==> src/rtl/syrup_mem_traffic_gen.sv <==
// syrup_mem_traffic_gen
// Traffic generator/checker for one single-port memory. Runs a strided write
// sweep, a read sweep, or a write sweep followed by a read-verify sweep over
// NUM_WORDS words, and counts read mismatches.
// Build option: define SYRUP_TGEN_LFSR_EN to generate the data pattern from a
// Galois LFSR instead of ADDR XOR SEED.
//
// Memory handshake: one access per WRITE/READ cycle, signalled by WE or RE
// held for exactly that cycle. There is no back-pressure. Read data on Q is
// valid READ_LATENCY cycles after the cycle in which RE was high, and is
// sampled by the checker at the end of that cycle.
module syrup_mem_traffic_gen #(
  parameter int unsigned ADDR_WIDTH   = 24,
  parameter int unsigned DATA_WIDTH   = 32,
  parameter int unsigned BASE_ADDR    = 0,
  parameter int unsigned STRIDE       = 4,
  parameter int unsigned NUM_WORDS    = 256,
  parameter int unsigned MODE         = 2,
  parameter int unsigned READ_LATENCY = 1,
  parameter logic [DATA_WIDTH-1:0] SEED = '0,
  parameter int unsigned LED_WIDTH    = 8
) (
  input  logic                      CLK,
  input  logic                      RST,
  input  logic                      START,
  output logic                      BUSY,
  output logic                      DONE,
  output logic                      ERROR,
  output logic [15:0]               ERR_COUNT,
  output logic [ADDR_WIDTH-1:0]     ERR_ADDR,
  output logic [ADDR_WIDTH-1:0]     ADDR,
  output logic [DATA_WIDTH-1:0]     D,
  output logic                      WE,
  output logic                      RE,
  output logic [DATA_WIDTH/8-1:0]   BE,
  input  logic [DATA_WIDTH-1:0]     Q,
  output logic [LED_WIDTH-1:0]      LED,
  output logic [2:0]                DBG_STATE
);

  typedef enum logic [2:0] {
    S_IDLE  = 3'd0,
    S_WRITE = 3'd1,
    S_READ  = 3'd2,
    S_DRAIN = 3'd3,
    S_FIN   = 3'd4
  } state_t;

  localparam int unsigned LAST_IDX  = NUM_WORDS - 1;
  localparam int unsigned LAST_DRN  = READ_LATENCY - 1;
  localparam logic [ADDR_WIDTH-1:0] BASE = ADDR_WIDTH'(BASE_ADDR);
  localparam logic [ADDR_WIDTH-1:0] STEP = ADDR_WIDTH'(STRIDE);

  state_t                  state_q;
  logic [31:0]             idx_q;
  logic [31:0]             drain_q;
  logic [ADDR_WIDTH-1:0]   addr_q;
  logic [DATA_WIDTH-1:0]   d_q;
  logic                    we_q;
  logic                    re_q;
  logic                    busy_q;
  logic                    done_q;
  logic                    error_q;
  logic [15:0]             err_count_q;
  logic [ADDR_WIDTH-1:0]   err_addr_q;
  logic [23:0]             hb_q;

  // Check pipe: one entry per cycle, valid only for cycles that issued a read.
  logic                    pipe_v_q [READ_LATENCY];
  logic [DATA_WIDTH-1:0]   pipe_e_q [READ_LATENCY];
  logic [ADDR_WIDTH-1:0]   pipe_a_q [READ_LATENCY];

  logic                    start_ok;
  logic                    last_word;
  logic [ADDR_WIDTH-1:0]   addr_next;
  logic [DATA_WIDTH-1:0]   pat_first;  // pattern of index 0 of a phase
  logic [DATA_WIDTH-1:0]   pat_adv;    // pattern of the next index in a phase
  logic [DATA_WIDTH-1:0]   exp_cur;    // pattern of the access being issued now

  assign start_ok  = START && ((state_q == S_IDLE) || (state_q == S_FIN));
  assign last_word = (idx_q == LAST_IDX);
  assign addr_next = addr_q + STEP;

`ifdef SYRUP_TGEN_LFSR_EN
  localparam int unsigned LW = (DATA_WIDTH > 32) ? DATA_WIDTH : 32;
  localparam logic [LW-1:0] TAPS = LW'(32'h8020_0003);  // taps 32,22,2,1
  localparam logic [LW-1:0] SEED_INIT = LW'(SEED) | LW'(1);

  logic [LW-1:0] lfsr_q;
  logic [LW-1:0] lfsr_nx;
  logic          phase_load;
  logic          phase_adv;

  assign lfsr_nx    = (lfsr_q >> 1) ^ (lfsr_q[0] ? TAPS : '0);
  // Reload at the start of every WRITE and every READ phase so both phases
  // see the same sequence; advance once per issued access.
  assign phase_load = start_ok || ((state_q == S_WRITE) && last_word && (MODE == 2));
  assign phase_adv  = ((state_q == S_WRITE) || (state_q == S_READ)) && !last_word;
  assign pat_first  = SEED_INIT[DATA_WIDTH-1:0];
  assign pat_adv    = lfsr_nx[DATA_WIDTH-1:0];
  assign exp_cur    = lfsr_q[DATA_WIDTH-1:0];

  // LFSR state always holds the pattern of the access currently on the bus.
  always_ff @(posedge CLK) begin
    if (RST) begin
      lfsr_q <= '0;
    end else if (phase_load) begin
      lfsr_q <= SEED_INIT;
    end else if (phase_adv) begin
      lfsr_q <= lfsr_nx;
    end
  end
`else
  function automatic logic [DATA_WIDTH-1:0] pat_of(input logic [ADDR_WIDTH-1:0] a);
    return DATA_WIDTH'(a) ^ SEED;
  endfunction

  assign pat_first = pat_of(BASE);
  assign pat_adv   = pat_of(addr_next);
  assign exp_cur   = pat_of(addr_q);
`endif

  // Sweep FSM with registered memory-side and status outputs.
  always_ff @(posedge CLK) begin
    if (RST) begin
      state_q <= S_IDLE;
      idx_q   <= '0;
      drain_q <= '0;
      addr_q  <= '0;
      d_q     <= '0;
      we_q    <= 1'b0;
      re_q    <= 1'b0;
      busy_q  <= 1'b0;
      done_q  <= 1'b0;
    end else begin
      case (state_q)
        S_IDLE, S_FIN: begin
          if (START) begin
            done_q <= 1'b0;
            busy_q <= 1'b1;
            idx_q  <= '0;
            addr_q <= BASE;
            if (MODE == 0) begin
              state_q <= S_READ;
              re_q    <= 1'b1;
              d_q     <= '0;
            end else begin
              state_q <= S_WRITE;
              we_q    <= 1'b1;
              d_q     <= pat_first;
            end
          end
        end
        S_WRITE: begin
          if (!last_word) begin
            idx_q  <= idx_q + 32'd1;
            addr_q <= addr_next;
            d_q    <= pat_adv;
          end else if (MODE == 2) begin
            state_q <= S_READ;
            we_q    <= 1'b0;
            re_q    <= 1'b1;
            idx_q   <= '0;
            addr_q  <= BASE;
            d_q     <= '0;
          end else begin
            state_q <= S_FIN;
            we_q    <= 1'b0;
            d_q     <= '0;
            busy_q  <= 1'b0;
            done_q  <= 1'b1;
          end
        end
        S_READ: begin
          if (!last_word) begin
            idx_q  <= idx_q + 32'd1;
            addr_q <= addr_next;
          end else begin
            state_q <= S_DRAIN;
            re_q    <= 1'b0;
            drain_q <= '0;
          end
        end
        S_DRAIN: begin
          // Wait for the last read's data to leave the check pipe.
          if (drain_q == LAST_DRN) begin
            state_q <= S_FIN;
            busy_q  <= 1'b0;
            done_q  <= 1'b1;
          end else begin
            drain_q <= drain_q + 32'd1;
          end
        end
        default: begin
          state_q <= S_IDLE;
          we_q    <= 1'b0;
          re_q    <= 1'b0;
          busy_q  <= 1'b0;
        end
      endcase
    end
  end

  // Check pipe and mismatch bookkeeping; a new run clears the run's results.
  always_ff @(posedge CLK) begin
    if (RST) begin
      for (int s = 0; s < int'(READ_LATENCY); s++) begin
        pipe_v_q[s] <= 1'b0;
        pipe_e_q[s] <= '0;
        pipe_a_q[s] <= '0;
      end
      error_q     <= 1'b0;
      err_count_q <= '0;
      err_addr_q  <= '0;
    end else begin
      pipe_v_q[0] <= re_q;
      pipe_e_q[0] <= exp_cur;
      pipe_a_q[0] <= addr_q;
      for (int s = 1; s < int'(READ_LATENCY); s++) begin
        pipe_v_q[s] <= pipe_v_q[s-1];
        pipe_e_q[s] <= pipe_e_q[s-1];
        pipe_a_q[s] <= pipe_a_q[s-1];
      end
      if (start_ok) begin
        error_q     <= 1'b0;
        err_count_q <= '0;
        err_addr_q  <= '0;
      end else if (pipe_v_q[READ_LATENCY-1] && (Q != pipe_e_q[READ_LATENCY-1])) begin
        if (err_count_q != 16'hFFFF) begin
          err_count_q <= err_count_q + 16'd1;
        end
        if (!error_q) begin
          err_addr_q <= pipe_a_q[READ_LATENCY-1];
        end
        error_q <= 1'b1;
      end
    end
  end

  // Free-running heartbeat counter for the LED bar.
  always_ff @(posedge CLK) begin
    if (RST) begin
      hb_q <= '0;
    end else begin
      hb_q <= hb_q + 24'd1;
    end
  end

  assign BUSY      = busy_q;
  assign DONE      = done_q;
  assign ERROR     = error_q;
  assign ERR_COUNT = err_count_q;
  assign ERR_ADDR  = err_addr_q;
  assign ADDR      = addr_q;
  assign D         = d_q;
  assign WE        = we_q;
  assign RE        = re_q;
  assign BE        = '1;
  assign LED       = {error_q, done_q, busy_q, hb_q[23 -: (LED_WIDTH-3)]};
  assign DBG_STATE = state_q;

endmodule

==> config.mk <==
export PLATFORM = ihp-sg13g2
export DESIGN_NAME = syrup_mem_traffic_gen
export DESIGN_NICKNAME = d
export VERILOG_FILES = /design/src/rtl/syrup_mem_traffic_gen.sv
export SDC_FILE = /design/constraint.sdc
export NUM_CORES = 1
export LEC_CHECK = 0
export BUFFER_PORTS_ARGS = -buffer_cell sg13g2_buf_2
export CORE_UTILIZATION = 48
export CTS_CLUSTER_SIZE = 7
export DETAILED_ROUTE_END_ITERATION = 10
export GPL_TIMING_DRIVEN = 0
export HOLD_SLACK_MARGIN = 0.02
export PLACE_DENSITY = 0.72
export RECOVER_POWER = 100
export SYNTH_ARGS = -nofsm -noshare
export SYNTH_HDL_FRONTEND = slang
export SYNTH_SLANG_ARGS = --single-unit
==> constraint.sdc <==
create_clock -name CLK -period 1.83 [get_ports CLK]
set_input_delay 0.0915 -clock CLK [delete_from_list [all_inputs] [get_ports CLK]]
set_output_delay 0.0915 -clock CLK [all_outputs]
set_load 0.01 [all_outputs]
==> metrics.md, run 1 <==
| Metric | Value |
|---|---|
| Seq cells post-synth | `207` |
| Max-Cap Viols | `0` |
| YS warnings | `1` |
| Core Area | `41800 um^2` |
| TritonCTS clock tree | `done` |
| Tmin final | `1.82 ns` |
| PwrDens | `429 nW/um^2` |
| Synthesized area per cell | `16.4 um^2` |
| Num ports | `151` |
| Post-synthesis sequential area ratio | `50.0%` |
| Final Setup Violations | `0` |
| Net count, final | `1749` |
| Initial antenna violation count | `0` |
| Ant diodes | `0` |
| Fmax | `549 MHz` |
| Startpoint class of the critical path | `register` |
| Final Wtd Congestion | `0.494` |
| Synthesized area | `20300 um^2` |
| Leading area contributor after synthesis | `dfrbpq_1` |
| Routed Metal4 length | `1.84 mm` |
| Setup TNS Final | `0 ns` |
| Via count | `9825` |
| Most frequent cell after synthesis | `dfrbpq_1` |
| Synth top cells by count | `207 x dfrbpq_1, 132 x nor2_1, 96 x nand2_1` |
| PortBufs | `137` |
| Antenna-violating nets left | `0` |
| Clk sink count | `207` |
| Global-route usage over all layers | `9.71%` |
| Tap Cells | `0` |
| Cells after synthesis | `1236` |
| Status | `completed` |
| Iter 0 DRT Violations | `578` |
| Grt ovf | `0` |
| WP data required | `1.99 ns` |
| Vias in the first global route | `9547` |
| WP data arrival | `1.98 ns` |
| Die height | `241 um` |
| Leak pwr | `1150 nW` |
| Crit. End Element | `register` |
| Die area | `57900 um^2` |
| Rel. slew slack | `88.4%` |
| DR WL Metal3 | `18.6 mm` |
| Pins Over Slew Limit | `0` |
| Via/cell ratio | `5.73` |
| Share of cells above drive strength 1 | `11.0%` |
| Clock Latency Late Sink | `0.29 ns` |
| CTS root buffer | `buf_8` |
| Post-DP HPWL | `33.8 mm` |
| Actual slew at the worst max-slew pin | `0.290 ns` |
| Starting density of the core | `48.5%` |
| First-pass DRT Iterations | `5` |
| Fin crit share | `99.5%` |
| Hold Crit Class | `in -> reg` |
| Layout Skew | `0.00600 ns` |
| Ys flop type | `dfrbpq_1` |
| Area growth syn-to-layout | `25.6%` |
| Max VDD drop | `6.51 mV` |
| Placed cells | `1643` |
| Synth top area share | `50.0%` |
| Bufs on Longest Clock Path | `3` |
| Metal2 wire length | `22.8 mm` |
| Num rows | `54` |
| DR DRC count | `0` |
| Cts bufs inserted | `39` |
| Clock-pin slew on the worst setup and hold paths | `0.02 ns` |
| CP Class | `reg -> reg` |
| Largest net degree at the start of global routing | `9` |
| Largest cells by area after synthesis | `dfrbpq_1 50%, nor2_1 4.7%, a21oi_1 4.1%` |
| CP max FO | `5` |
| Synth cell types | `36` |
| Number of max-fanout violations in the final report | `0` |
| RSZ-0062 raised after global routing | `yes` |
| Die width | `241 um` |
| Final hold vios | `0` |
| Routed WL | `43.3 mm` |
| First-pass GRT wire length | `65.9 mm` |
| Wirelength per Cell | `25.2 um` |
| H-tree depth | `3` |
| Final Non-Filler Cells | `1715` |
## power breakdown
part	internal (mW)	switching, mW
Combinational	0.150	0.282
Sequential	6.16	0.0127
Clock	2.93	1.40
## cells by family after synthesis
family | Yosys count | share of synthesized area [%]
multiplexers | 13 | 1.16
other | 2 | 0.0715
flip-flops | 207 | 50.0
buffers and inverters | 173 | 7.55
AO/OA/AOI/OAI | 216 | 10.4
XOR/XNOR | 91 | 6.51
AND/OR/NAND/NOR | 534 | 24.4
## critical path, cell delays in order (launching register included)
cell	delay (ns)
dfrbpq_1	0.18
buf_8	0.08
and4_2	0.19
buf_8	0.09
nand3_1	0.13
buf_1	0.10
buf_1	0.06
buf_1	0.06
buf_1	0.07
buf_1	0.07
buf_1	0.07
buf_1	0.07
buf_1	0.07
buf_1	0.06
buf_1	0.06
buf_1	0.07
nor3_2	0.10
xnor2_1	0.08
nor3_1	0.08
## final timing paths
path | endpoint | cells past startpoint | slack [ns] | from
worst min register to register | pipe_a_q[0][0]$_SDFF_PP0_ | 1 | 0.30 | ADDR[0]$_SDFFE_PP0P_
worst max register to register | idx_q[8]$_SDFFE_PP0P_ | 18 | 0.009 | idx_q[0]$_SDFFE_PP0P_
worst max-delay path | idx_q[8]$_SDFFE_PP0P_ | 18 | 0.009 | idx_q[0]$_SDFFE_PP0P_
worst min-delay path | WE$_SDFFE_PP0P_ | 3 | 0.11 | START
## layer usage
metal | global-route usage [%] | share of wire, % | vias up
Metal5 | 0 | 0.0069 | -
Metal4 | 0.0227 | 4.3 | 2
Metal3 | 15.0 | 43 | 290
Metal2 | 24.8 | 53 | 4431
Metal1 | - | - | 5102
## metrics by stage
step	setup slack [ns]	area, um^2	total power [mW]	hold WS (ns)	util, %
floorplan	0.322	21900	6.45	0.264	-
global placement	0.131	23100	6.57	0.282	55.3
detailed placement	-0.574	23500	6.60	0.290	56.2
CTS	0.00763	25500	11.0	0.0819	60.9
global route	-0.104	25500	11.2	0.0937	61.0
finish	0.00923	25500	10.9	0.107	61.0
## flip-flops by register name, summed over array words and instances, names as in the netlist, 3 cells and up
signal     count
drain_q       32
idx_q         32
ERR_ADDR      24
hb_q          24
pipe_a_q      24
ADDR          23
D             23
ERR_COUNT     16
DBG_STATE      3
## final cells by class
| type | instances | area, um^2 |
|---|---|---|
| plain buffers | 132 | 1300 |
| clock buffers | 42 | 1690 |
| fillers | 2268 | 16300 |
| inverters | 39 | 212 |
| multi-input cells | 854 | 8660 |
| flip-flops and latches | 207 | 10100 |
| tie cells | 219 | 1590 |
| repair buffers | 222 | 1920 |
## placed cells by master, fill, tap and decap left out, types with 2 or more instances in the layout
cell / instances
a21oi_2: 7
inv_1: 39
buf_2: 69
buf_4: 24
nand2_1: 94
nor3_1: 31
nand2b_1: 37
nor3_2: 4
a21o_1: 11
and3_1: 8
or4_1: 2
dfrbpq_1: 207
a221oi_1: 4
a22oi_1: 23
a21oi_1: 92
tielo: 8
nand4_1: 46
nand3_1: 40
tiehi: 211
xnor2_1: 52
nor2_2: 3
and4_1: 24
mux2_1: 13
nor4_1: 22
nand3b_1: 4
nor2_1: 129
nor2b_1: 22
or3_1: 12
buf_1: 241
nand2_2: 4
buf_16: 33
o21ai_1: 78
nor4_2: 12
xor2_1: 39
or2_1: 3
and2_1: 35
buf_8: 29
## what timing repair did
action / CTS / global route
resized for setup: 38 / 29
setup buffers: 19 / 14
endpoints found under the setup margin: 110 / 116
hold buffers: 0 / 0
pin swaps: 5 / 8
No activity file was read; power rests on OpenSTA's default activity.
==> run 2: changes to the inputs <==
==> constraint.sdc (replaced) <==
create_clock -name CLK -period 1.83 [get_ports CLK]
set_input_delay 0.366 -clock CLK [delete_from_list [all_inputs] [get_ports CLK]]
set_output_delay 0.366 -clock CLK [all_outputs]
set_load 0.01 [all_outputs]
==> metrics.md, run 2 (same netlist as run 1, synthesis figures left out) <==
| Metric | Value |
|---|---|
| Net count, final | `1749 (unchanged)` |
| Die area | `57900 um^2 (unchanged)` |
| Final hold slack | `0.292 ns (was 0.107 ns)` |
| Num ports | `151 (unchanged)` |
| Clock share of power | `39.6% (about the same)` |
| Final hold vios | `0 (unchanged)` |
| Cell repeated most along the worst path | `buf_1 (unchanged)` |
| Largest net degree at the start of global routing | `9 (unchanged)` |
| Flop pwr share | `56.4% (about the same)` |
| Antenna-violating nets left | `0 (unchanged)` |
| Global-route usage over all layers | `9.71% (unchanged)` |
| Bufs on Longest Clock Path | `3 (unchanged)` |
| Net switching fraction of the power | `15.5% (about the same)` |
| WP data required | `1.99 ns (about the same)` |
| WP data arrival | `1.99 ns (was 1.98 ns)` |
| Commonest non-fill, non-tap cell in the layout | `buf_1 (unchanged)` |
| Starting density of the core | `48.5% (unchanged)` |
| Place WS | `-0.574 ns (unchanged)` |
| PwrDens | `429 nW/um^2 (about the same)` |
| Cts bufs inserted | `39 (unchanged)` |
| CP Class | `reg -> reg (unchanged)` |
| Final Wtd Congestion | `0.494 (unchanged)` |
| Fmax | `548 MHz (was 549 MHz)` |
| Core Area | `41800 um^2 (unchanged)` |
| Number of max-fanout violations in the final report | `0 (unchanged)` |
| Wirelength per Cell | `25.2 um (about the same)` |
| Tmin final | `1.83 ns (was 1.82 ns)` |
| Pins Over Slew Limit | `0 (unchanged)` |
| Hold Crit Class | `reg -> reg (was in -> reg)` |
| Area growth syn-to-layout | `25.6% (unchanged)` |
| H-tree depth | `3 (unchanged)` |
| Placed cells | `1643 (unchanged)` |
| Worst Setup Slack, final | `0.00375 ns (was 0.00923 ns)` |
| First-pass GRT wire length | `65.9 mm (unchanged)` |
| CTS root buffer | `buf_8 (unchanged)` |
| PortBufs | `137 (unchanged)` |
| Routed WL | `43.3 mm (about the same)` |
| Leak pwr | `1150 nW (about the same)` |
| Reg-to-reg startpoint | `idx_q[0]$_SDFFE_PP0P_ (unchanged)` |
| Clk sink count | `207 (unchanged)` |
| Part of the power in combinational logic | `4.0% (about the same)` |
| Min-delay src | `D[12]$_SDFFE_PP0P_ (was START)` |
| RSZ-0062 raised after global routing | `yes (unchanged)` |
| Setup TNS Final | `0 ns (unchanged)` |
| P_sw | `1.70 mW (was 1.69 mW)` |
| Layout Skew | `0.00706 ns (was 0.00600 ns)` |
| Clock-pin slew on the worst setup and hold paths | `0.02 ns (about the same)` |
| Tap Cells | `0 (unchanged)` |
| Ant diodes | `0 (unchanged)` |
| CP max stage delay | `0.19 ns (about the same)` |
| Rel. slew slack | `88.4% (about the same)` |
| TritonCTS clock tree | `done (unchanged)` |
| Via count | `9861 (was 9825)` |
| Post-layout util | `61.0% (unchanged)` |
| Actual slew at the worst max-slew pin | `0.290 ns (about the same)` |
| Flop-to-flop setup slack | `0.004 ns (was 0.009 ns)` |
| Max VDD drop | `6.50 mV (was 6.51 mV)` |
| Die height | `241 um (unchanged)` |
| Critical-path cell list | `buf_8 > and4_2 > buf_8 > nand3_1 > buf_1 > buf_1 > buf_1 > buf_1 > buf_1 > buf_1 > buf_1 > buf_1 > buf_1 > buf_1 > buf_1 > nor3_2 > xnor2_1 > nor3_1 (unchanged)` |
| Crit. End Element | `register (unchanged)` |
| CP max stage cell | `and4_2 (unchanged)` |
| Status | `completed (unchanged)` |
| Fin crit share | `99.8% (was 99.5%)` |
| Max-Cap Viols | `0 (unchanged)` |
| Post-DP HPWL | `33.8 mm (unchanged)` |
| Share of cells above drive strength 1 | `11.0% (unchanged)` |
| Grt ovf | `0 (unchanged)` |
| Iter 0 DRT Violations | `616 (was 578)` |
| Via/cell ratio | `5.75 (was 5.73)` |
| Startpoint class of the critical path | `register (unchanged)` |
| Top flop regs | `drain_q (32), idx_q (32) (unchanged)` |
| CP max FO | `5 (unchanged)` |
| First-pass DRT Iterations | `5 (unchanged)` |
| Cell-internal power | `9.24 mW (about the same)` |
| Commonest non-fill, non-tap cells in the layout | `241 x buf_1, 211 x tiehi, 207 x dfrbpq_1, 129 x nor2_1, 94 x nand2_1 (unchanged)` |
| Num rows | `54 (unchanged)` |
| Post-CTS Hold Buffers | `0 (unchanged)` |
| DR DRC count | `0 (unchanged)` |
| Initial antenna violation count | `0 (unchanged)` |
| Die width | `241 um (unchanged)` |
| Final Non-Filler Cells | `1715 (unchanged)` |
| Clock Latency Late Sink | `0.30 ns (was 0.29 ns)` |
| Vias in the first global route | `9547 (unchanged)` |
| Crit path launch | `idx_q[0]$_SDFFE_PP0P_ (unchanged)` |
| Final Setup Violations | `0 (unchanged)` |
-- run 2: worst paths after layout --
| path | to | cells after the start |
|---|---|---|
| worst max register to register | idx_q[8]$_SDFFE_PP0P_ | 18 |
| worst min register to register | D[12]$_SDFFE_PP0P_ | 2 |
| worst min-delay path | D[12]$_SDFFE_PP0P_ | 2 |
| worst max-delay path | idx_q[8]$_SDFFE_PP0P_ | 18 |
-- run 2: power groups by stage --
stage	Clock, mW	Combinational, mW	Sequential, mW
floorplan	0	0.237	6.22
global placement	0	0.351	6.22
detailed placement	0	0.384	6.22
CTS	4.38	0.406	6.17
global route	4.56	0.479	6.17
finish	4.34	0.433	6.17
-- run 2: per-layer routing --
layer	part of all wire (%)	GRT usage [%]	routed length, um	up-vias
Metal4	4.6	0.0227	2000	4
Metal1	-	-	-	5101
Metal5	0.042	0	18	-
Metal2	52	24.8	22700	4410
Metal3	43	15.0	18600	346
-- run 2: layout make-up --
cell class	count	area [um^2]
Clock buffer	42	1690
Buffer	132	1300
Tie cell	219	1590
Timing Repair Buffer	222	1920
Inverter	39	212
Multi-Input combinational cell	854	8660
Fill cell	2266	16300
Sequential cell	207	10100
-- run 2: timing repair --
item | 4_1_cts | 5_1_grt
pin swaps | 5 | 8
endpoints found under the setup margin | 110 | 116
resized for setup | 38 | 29
endpoints found under the hold margin | 0 | 0
setup buffers | 19 | 14
-- run 2: stage by stage --
step                      area (um^2)  total power, mW
after floorplan                 21900             6.45
after global placement          23100             6.57
after detailed placement        23500             6.60
after CTS                       25500             11.0
after global routing            25500             11.2
final                           25500             10.9
-- run 2: critical path: cells and delay by family (launching register included) --
family        cells  cell delay (ns)
simple gates      4             0.50
flops             1             0.18
xor+xnor          1             0.08
buf+inv          13             0.93
==> run 3: changes to the inputs <==
--- a/config.mk
+++ b/config.mk
@@ -5,13 +5,14 @@
 export SDC_FILE = /design/constraint.sdc
 export NUM_CORES = 1
 export LEC_CHECK = 0
+export ABC_AREA = 1
 export BUFFER_PORTS_ARGS = -buffer_cell sg13g2_buf_2
 export CORE_UTILIZATION = 48
 export CTS_CLUSTER_SIZE = 7
 export DETAILED_ROUTE_END_ITERATION = 10
 export GPL_TIMING_DRIVEN = 0
 export HOLD_SLACK_MARGIN = 0.02
-export PLACE_DENSITY = 0.72
+export PLACE_DENSITY = 0.73
 export RECOVER_POWER = 100
 export SYNTH_ARGS = -nofsm -noshare
 export SYNTH_HDL_FRONTEND = slang
==> metrics.md, run 3 <==
| Metric | Value |
|---|---|
| Status | `finished, violations left (was completed)` |
| Failing checks | `setup timing` |
| Largest cells by area after synthesis | `dfrbpq_1 56%, nor2_1 6.6%, nand2_1 5.2% (was dfrbpq_1 50%, nor2_1 4.7%, a21oi_1 4.1%)` |
| Via count | `9889 (was 9861)` |
| Area growth syn-to-layout | `42.6% (was 25.6%)` |
| Commonest non-fill, non-tap cells in the layout | `363 x buf_1, 211 x tiehi, 186 x dfrbpq_1, 143 x inv_1, 107 x nor2_1 (was 241 x buf_1, 211 x tiehi, 207 x dfrbpq_1, 129 x nor2_1, 94 x nand2_1)` |
| Core Area | `36600 um^2 (was 41800 um^2)` |
| Final hold slack | `0.262 ns (was 0.292 ns)` |
| Routed Metal4 length | `2.23 mm (was 2.00 mm)` |
| Hold Crit Class | `reg -> reg (unchanged)` |
| Ys flop type | `dfrbpq_1 (unchanged)` |
| Seq cells post-synth | `207 (unchanged)` |
| GRT Metal4 Usage | `0.284% (was 0.0227%)` |
| Post-synthesis mux area share | `0% (was 1.16%)` |
| Main combinational cell family by area after synthesis | `simple AND/OR/NAND/NOR gates (unchanged)` |
| H-tree depth | `3 (unchanged)` |
| Max VDD drop | `14.0 mV (was 6.50 mV)` |
| Top flop regs | `drain_q (32), idx_q (32) (unchanged)` |
| Cells after synthesis | `1163 (was 1236)` |
| Tap Cells | `0 (unchanged)` |
| CTS root buffer | `buf_8 (unchanged)` |
| Iter 0 DRT Violations | `615 (was 616)` |
| Number of max-fanout violations in the final report | `0 (unchanged)` |
| Startpoint class of the critical path | `register (unchanged)` |
| Via/cell ratio | `5.41 (was 5.75)` |
| Final hold vios | `0 (unchanged)` |
| Die height | `229 um (was 241 um)` |
| Post-synthesis sequential area ratio | `56.3% (was 50.0%)` |
| Share of cells above drive strength 1 | `19.3% (was 11.0%)` |
| Fmax | `484 MHz (was 548 MHz)` |
| Final Wtd Congestion | `0.478 (was 0.494)` |
| Post-DP HPWL | `28.8 mm (was 33.8 mm)` |
| RSZ-0062 raised after global routing | `yes (unchanged)` |
| DR DRC count | `0 (unchanged)` |
| First-pass DRT Iterations | `4 (was 5)` |
| CP Class | `reg -> reg (unchanged)` |
| Bufs on Longest Clock Path | `3 (unchanged)` |
| Num ports | `151 (unchanged)` |
| Layout Skew | `0.00681 ns (was 0.00706 ns)` |
| PortBufs | `137 (unchanged)` |
| Metal3 global-route usage | `16.2% (was 15.0%)` |
| Synth top cells by count | `207 x dfrbpq_1, 164 x nor2_1, 163 x inv_1 (was 207 x dfrbpq_1, 132 x nor2_1, 96 x nand2_1)` |
| Wirelength per Cell | `23.6 um (was 25.2 um)` |
| Metal2 wire length | `22.6 mm (was 22.7 mm)` |
| DR WL Metal3 | `18.2 mm (was 18.6 mm)` |
| Clock Latency Late Sink | `0.29 ns (was 0.30 ns)` |
| Crit. End Element | `register (unchanged)` |
| Leading area contributor after synthesis | `dfrbpq_1 (unchanged)` |
| Synth top area share | `56.3% (was 50.0%)` |
| Pins Over Slew Limit | `0 (unchanged)` |
| Tmin final | `2.07 ns (was 1.83 ns)` |
| WP data required | `2.00 ns (was 1.99 ns)` |
| Clk sink count | `207 (unchanged)` |
| First-pass GRT wire length | `64.7 mm (was 65.9 mm)` |
| Clock-pin slew on the worst setup and hold paths | `0.02 ns (about the same)` |
| YS warnings | `1 (unchanged)` |
| Place WS | `-0.684 ns (was -0.574 ns)` |
| Simple-gate share of the synthesized area | `24.2% (was 24.4%)` |
| Post-CTS Hold Buffers | `0 (unchanged)` |
| Net count, final | `1852 (was 1749)` |
| Metal2 Use GR | `26.5% (was 24.8%)` |
| WP data arrival | `2.23 ns (was 1.99 ns)` |
| Leak pwr | `843 nW (was 1150 nW)` |
| PwrDens | `499 nW/um^2 (was 429 nW/um^2)` |
| Starting density of the core | `49.3% (was 48.5%)` |
| Antenna-violating nets left | `0 (unchanged)` |
| Num rows | `50 (was 54)` |
| Initial antenna violation count | `0 (unchanged)` |
| Actual slew at the worst max-slew pin | `0.337 ns (was 0.290 ns)` |
| Grt peak-use layer | `Metal2 (unchanged)` |
| Complex-gate fraction of the synthesized area | `9.43% (was 10.4%)` |
| Worst Setup Slack, final | `-0.237 ns (was 0.00375 ns)` |
| Largest net degree at the start of global routing | `9 (unchanged)` |
| Die area | `52300 um^2 (was 57900 um^2)` |
| Grt ovf | `0 (unchanged)` |
| Final Setup Violations | `62 (was 0)` |
| Synthesized area per cell | `15.5 um^2 (was 16.4 um^2)` |
| Vias in the first global route | `9700 (was 9547)` |
| Most frequent cell after synthesis | `dfrbpq_1 (unchanged)` |
| CP max FO | `3 (was 5)` |
| Post-synthesis xor/xnor area fraction | `2.34% (was 6.51%)` |
| Max-Cap Viols | `0 (unchanged)` |
| Commonest non-fill, non-tap cell in the layout | `buf_1 (unchanged)` |
| Global-route usage over all layers | `10.5% (was 9.71%)` |
| Ant diodes | `0 (unchanged)` |
| Rel. slew slack | `86.6% (was 88.4%)` |
| Die width | `229 um (was 241 um)` |
| TritonCTS clock tree | `done (unchanged)` |
| Cts bufs inserted | `39 (unchanged)` |
| Routed WL | `43.1 mm (was 43.3 mm)` |
| Synth cell types | `29 (was 36)` |
| Fin crit share | `113% (was 99.8%)` |
| Synthesized area | `18000 um^2 (was 20300 um^2)` |
==> run 3: changes by cell type after synthesis, moves of 28 or more <==
| cell | before | now |
|---|---|---|
| inv_1 | 39 | 163 |
| nand2_1 | 96 | 128 |
| nand2b_1 | 37 | 9 |
| nor2_1 | 132 | 164 |
| nor3_1 | 33 | 80 |
| xnor2_1 | 52 | 24 |
| xor2_1 | 39 | 5 |
==> run 3: layer usage <==
| metal | vias up | part of all wire (%) |
|---|---|---|
| Metal1 | 5038 | - |
| Metal2 | 4459 | 53 |
| Metal3 | 388 | 42 |
| Metal4 | 4 | 5.2 |
| Metal5 | - | 0.044 |
==> run 3: per-stage QoR <==
step | cell area (um^2) | power, mW | setup TNS, ns | util [%] | cells
after global placement | 20800 | 7.50 | -29.60 | 57.0 | 1517
after global routing | 25700 | 13.2 | -15.27 | 70.2 | 1827
after detailed placement | 21100 | 7.62 | -41.41 | 57.8 | 1556
final | 25700 | 12.8 | -4.19 | 70.2 | 1827
after floorplan | 19600 | 7.07 | -0.489 | - | 1380
after CTS | 24800 | 12.2 | -0.816 | 67.9 | 1820
==> run 3: final cells by class <==
class	count	area (um^2)
fillers	1692	10900
flip-flops and latches	207	10200
multi-input cells	724	7160
repair buffers	397	3410
clock buffers	51	1750
tie cells	219	1590
inverters	165	971
plain buffers	64	615
==> run 3: what timing repair did <==
item,4_1_cts,5_1_grt
gates resized for setup,96,202
setup buffers,225,93
pin swaps,50,99
endpoints found under the setup margin,115,129
hold endpoints to repair,0,0
==> run 3: worst paths after layout <==
| check | slack [ns] | startpoint | endpoint | depth (start not counted) |
|---|---|---|---|---|
| max | -0.24 | idx_q[5]$_SDFFE_PP0P_ | idx_q[29]$_SDFFE_PP0P_ | 17 |
| min | 0.26 | hb_q[0]$_SDFF_PP0_ | hb_q[0]$_SDFF_PP0_ | 1 |
| max reg2reg | -0.24 | idx_q[5]$_SDFFE_PP0P_ | idx_q[29]$_SDFFE_PP0P_ | 17 |
| min reg2reg | 0.26 | hb_q[0]$_SDFF_PP0_ | hb_q[0]$_SDFF_PP0_ | 1 |
==> run 3: logic make-up (layout without fill, tap and decap cells) <==
| group | after synthesis | count (layout) |
|---|---|---|
| AO/OA/AOI/OAI | 178 | 178 |
| buffers and inverters | 230 | 677 |
| flip-flops | 207 | 207 |
| AND/OR/NAND/NOR | 517 | 517 |
| XOR/XNOR | 29 | 29 |
| other | 2 | 219 |
==> run 3: critical path, cell delays in order (launching register included) <==
cell	delay (ns)
dfrbpq_2	0.18
nand3_1	0.14
nor2_2	0.10
nand3_1	0.12
nor3_2	0.13
nand3_1	0.17
buf_2	0.12
nor3_2	0.09
nand3_1	0.14
nor3_2	0.15
nand2_2	0.08
nor2_2	0.08
nand2_2	0.08
nor2_2	0.08
buf_2	0.09
nor2b_2	0.03
o21ai_1	0.11
a21oi_1	0.05
==> run 3: where the power goes <==
group | switching, mW | total (mW) | internal (mW)
Combinational | 1.19 | 2.09 | 0.895
Sequential | 0.0441 | 6.29 | 6.25
Clock | 1.43 | 4.42 | 2.99
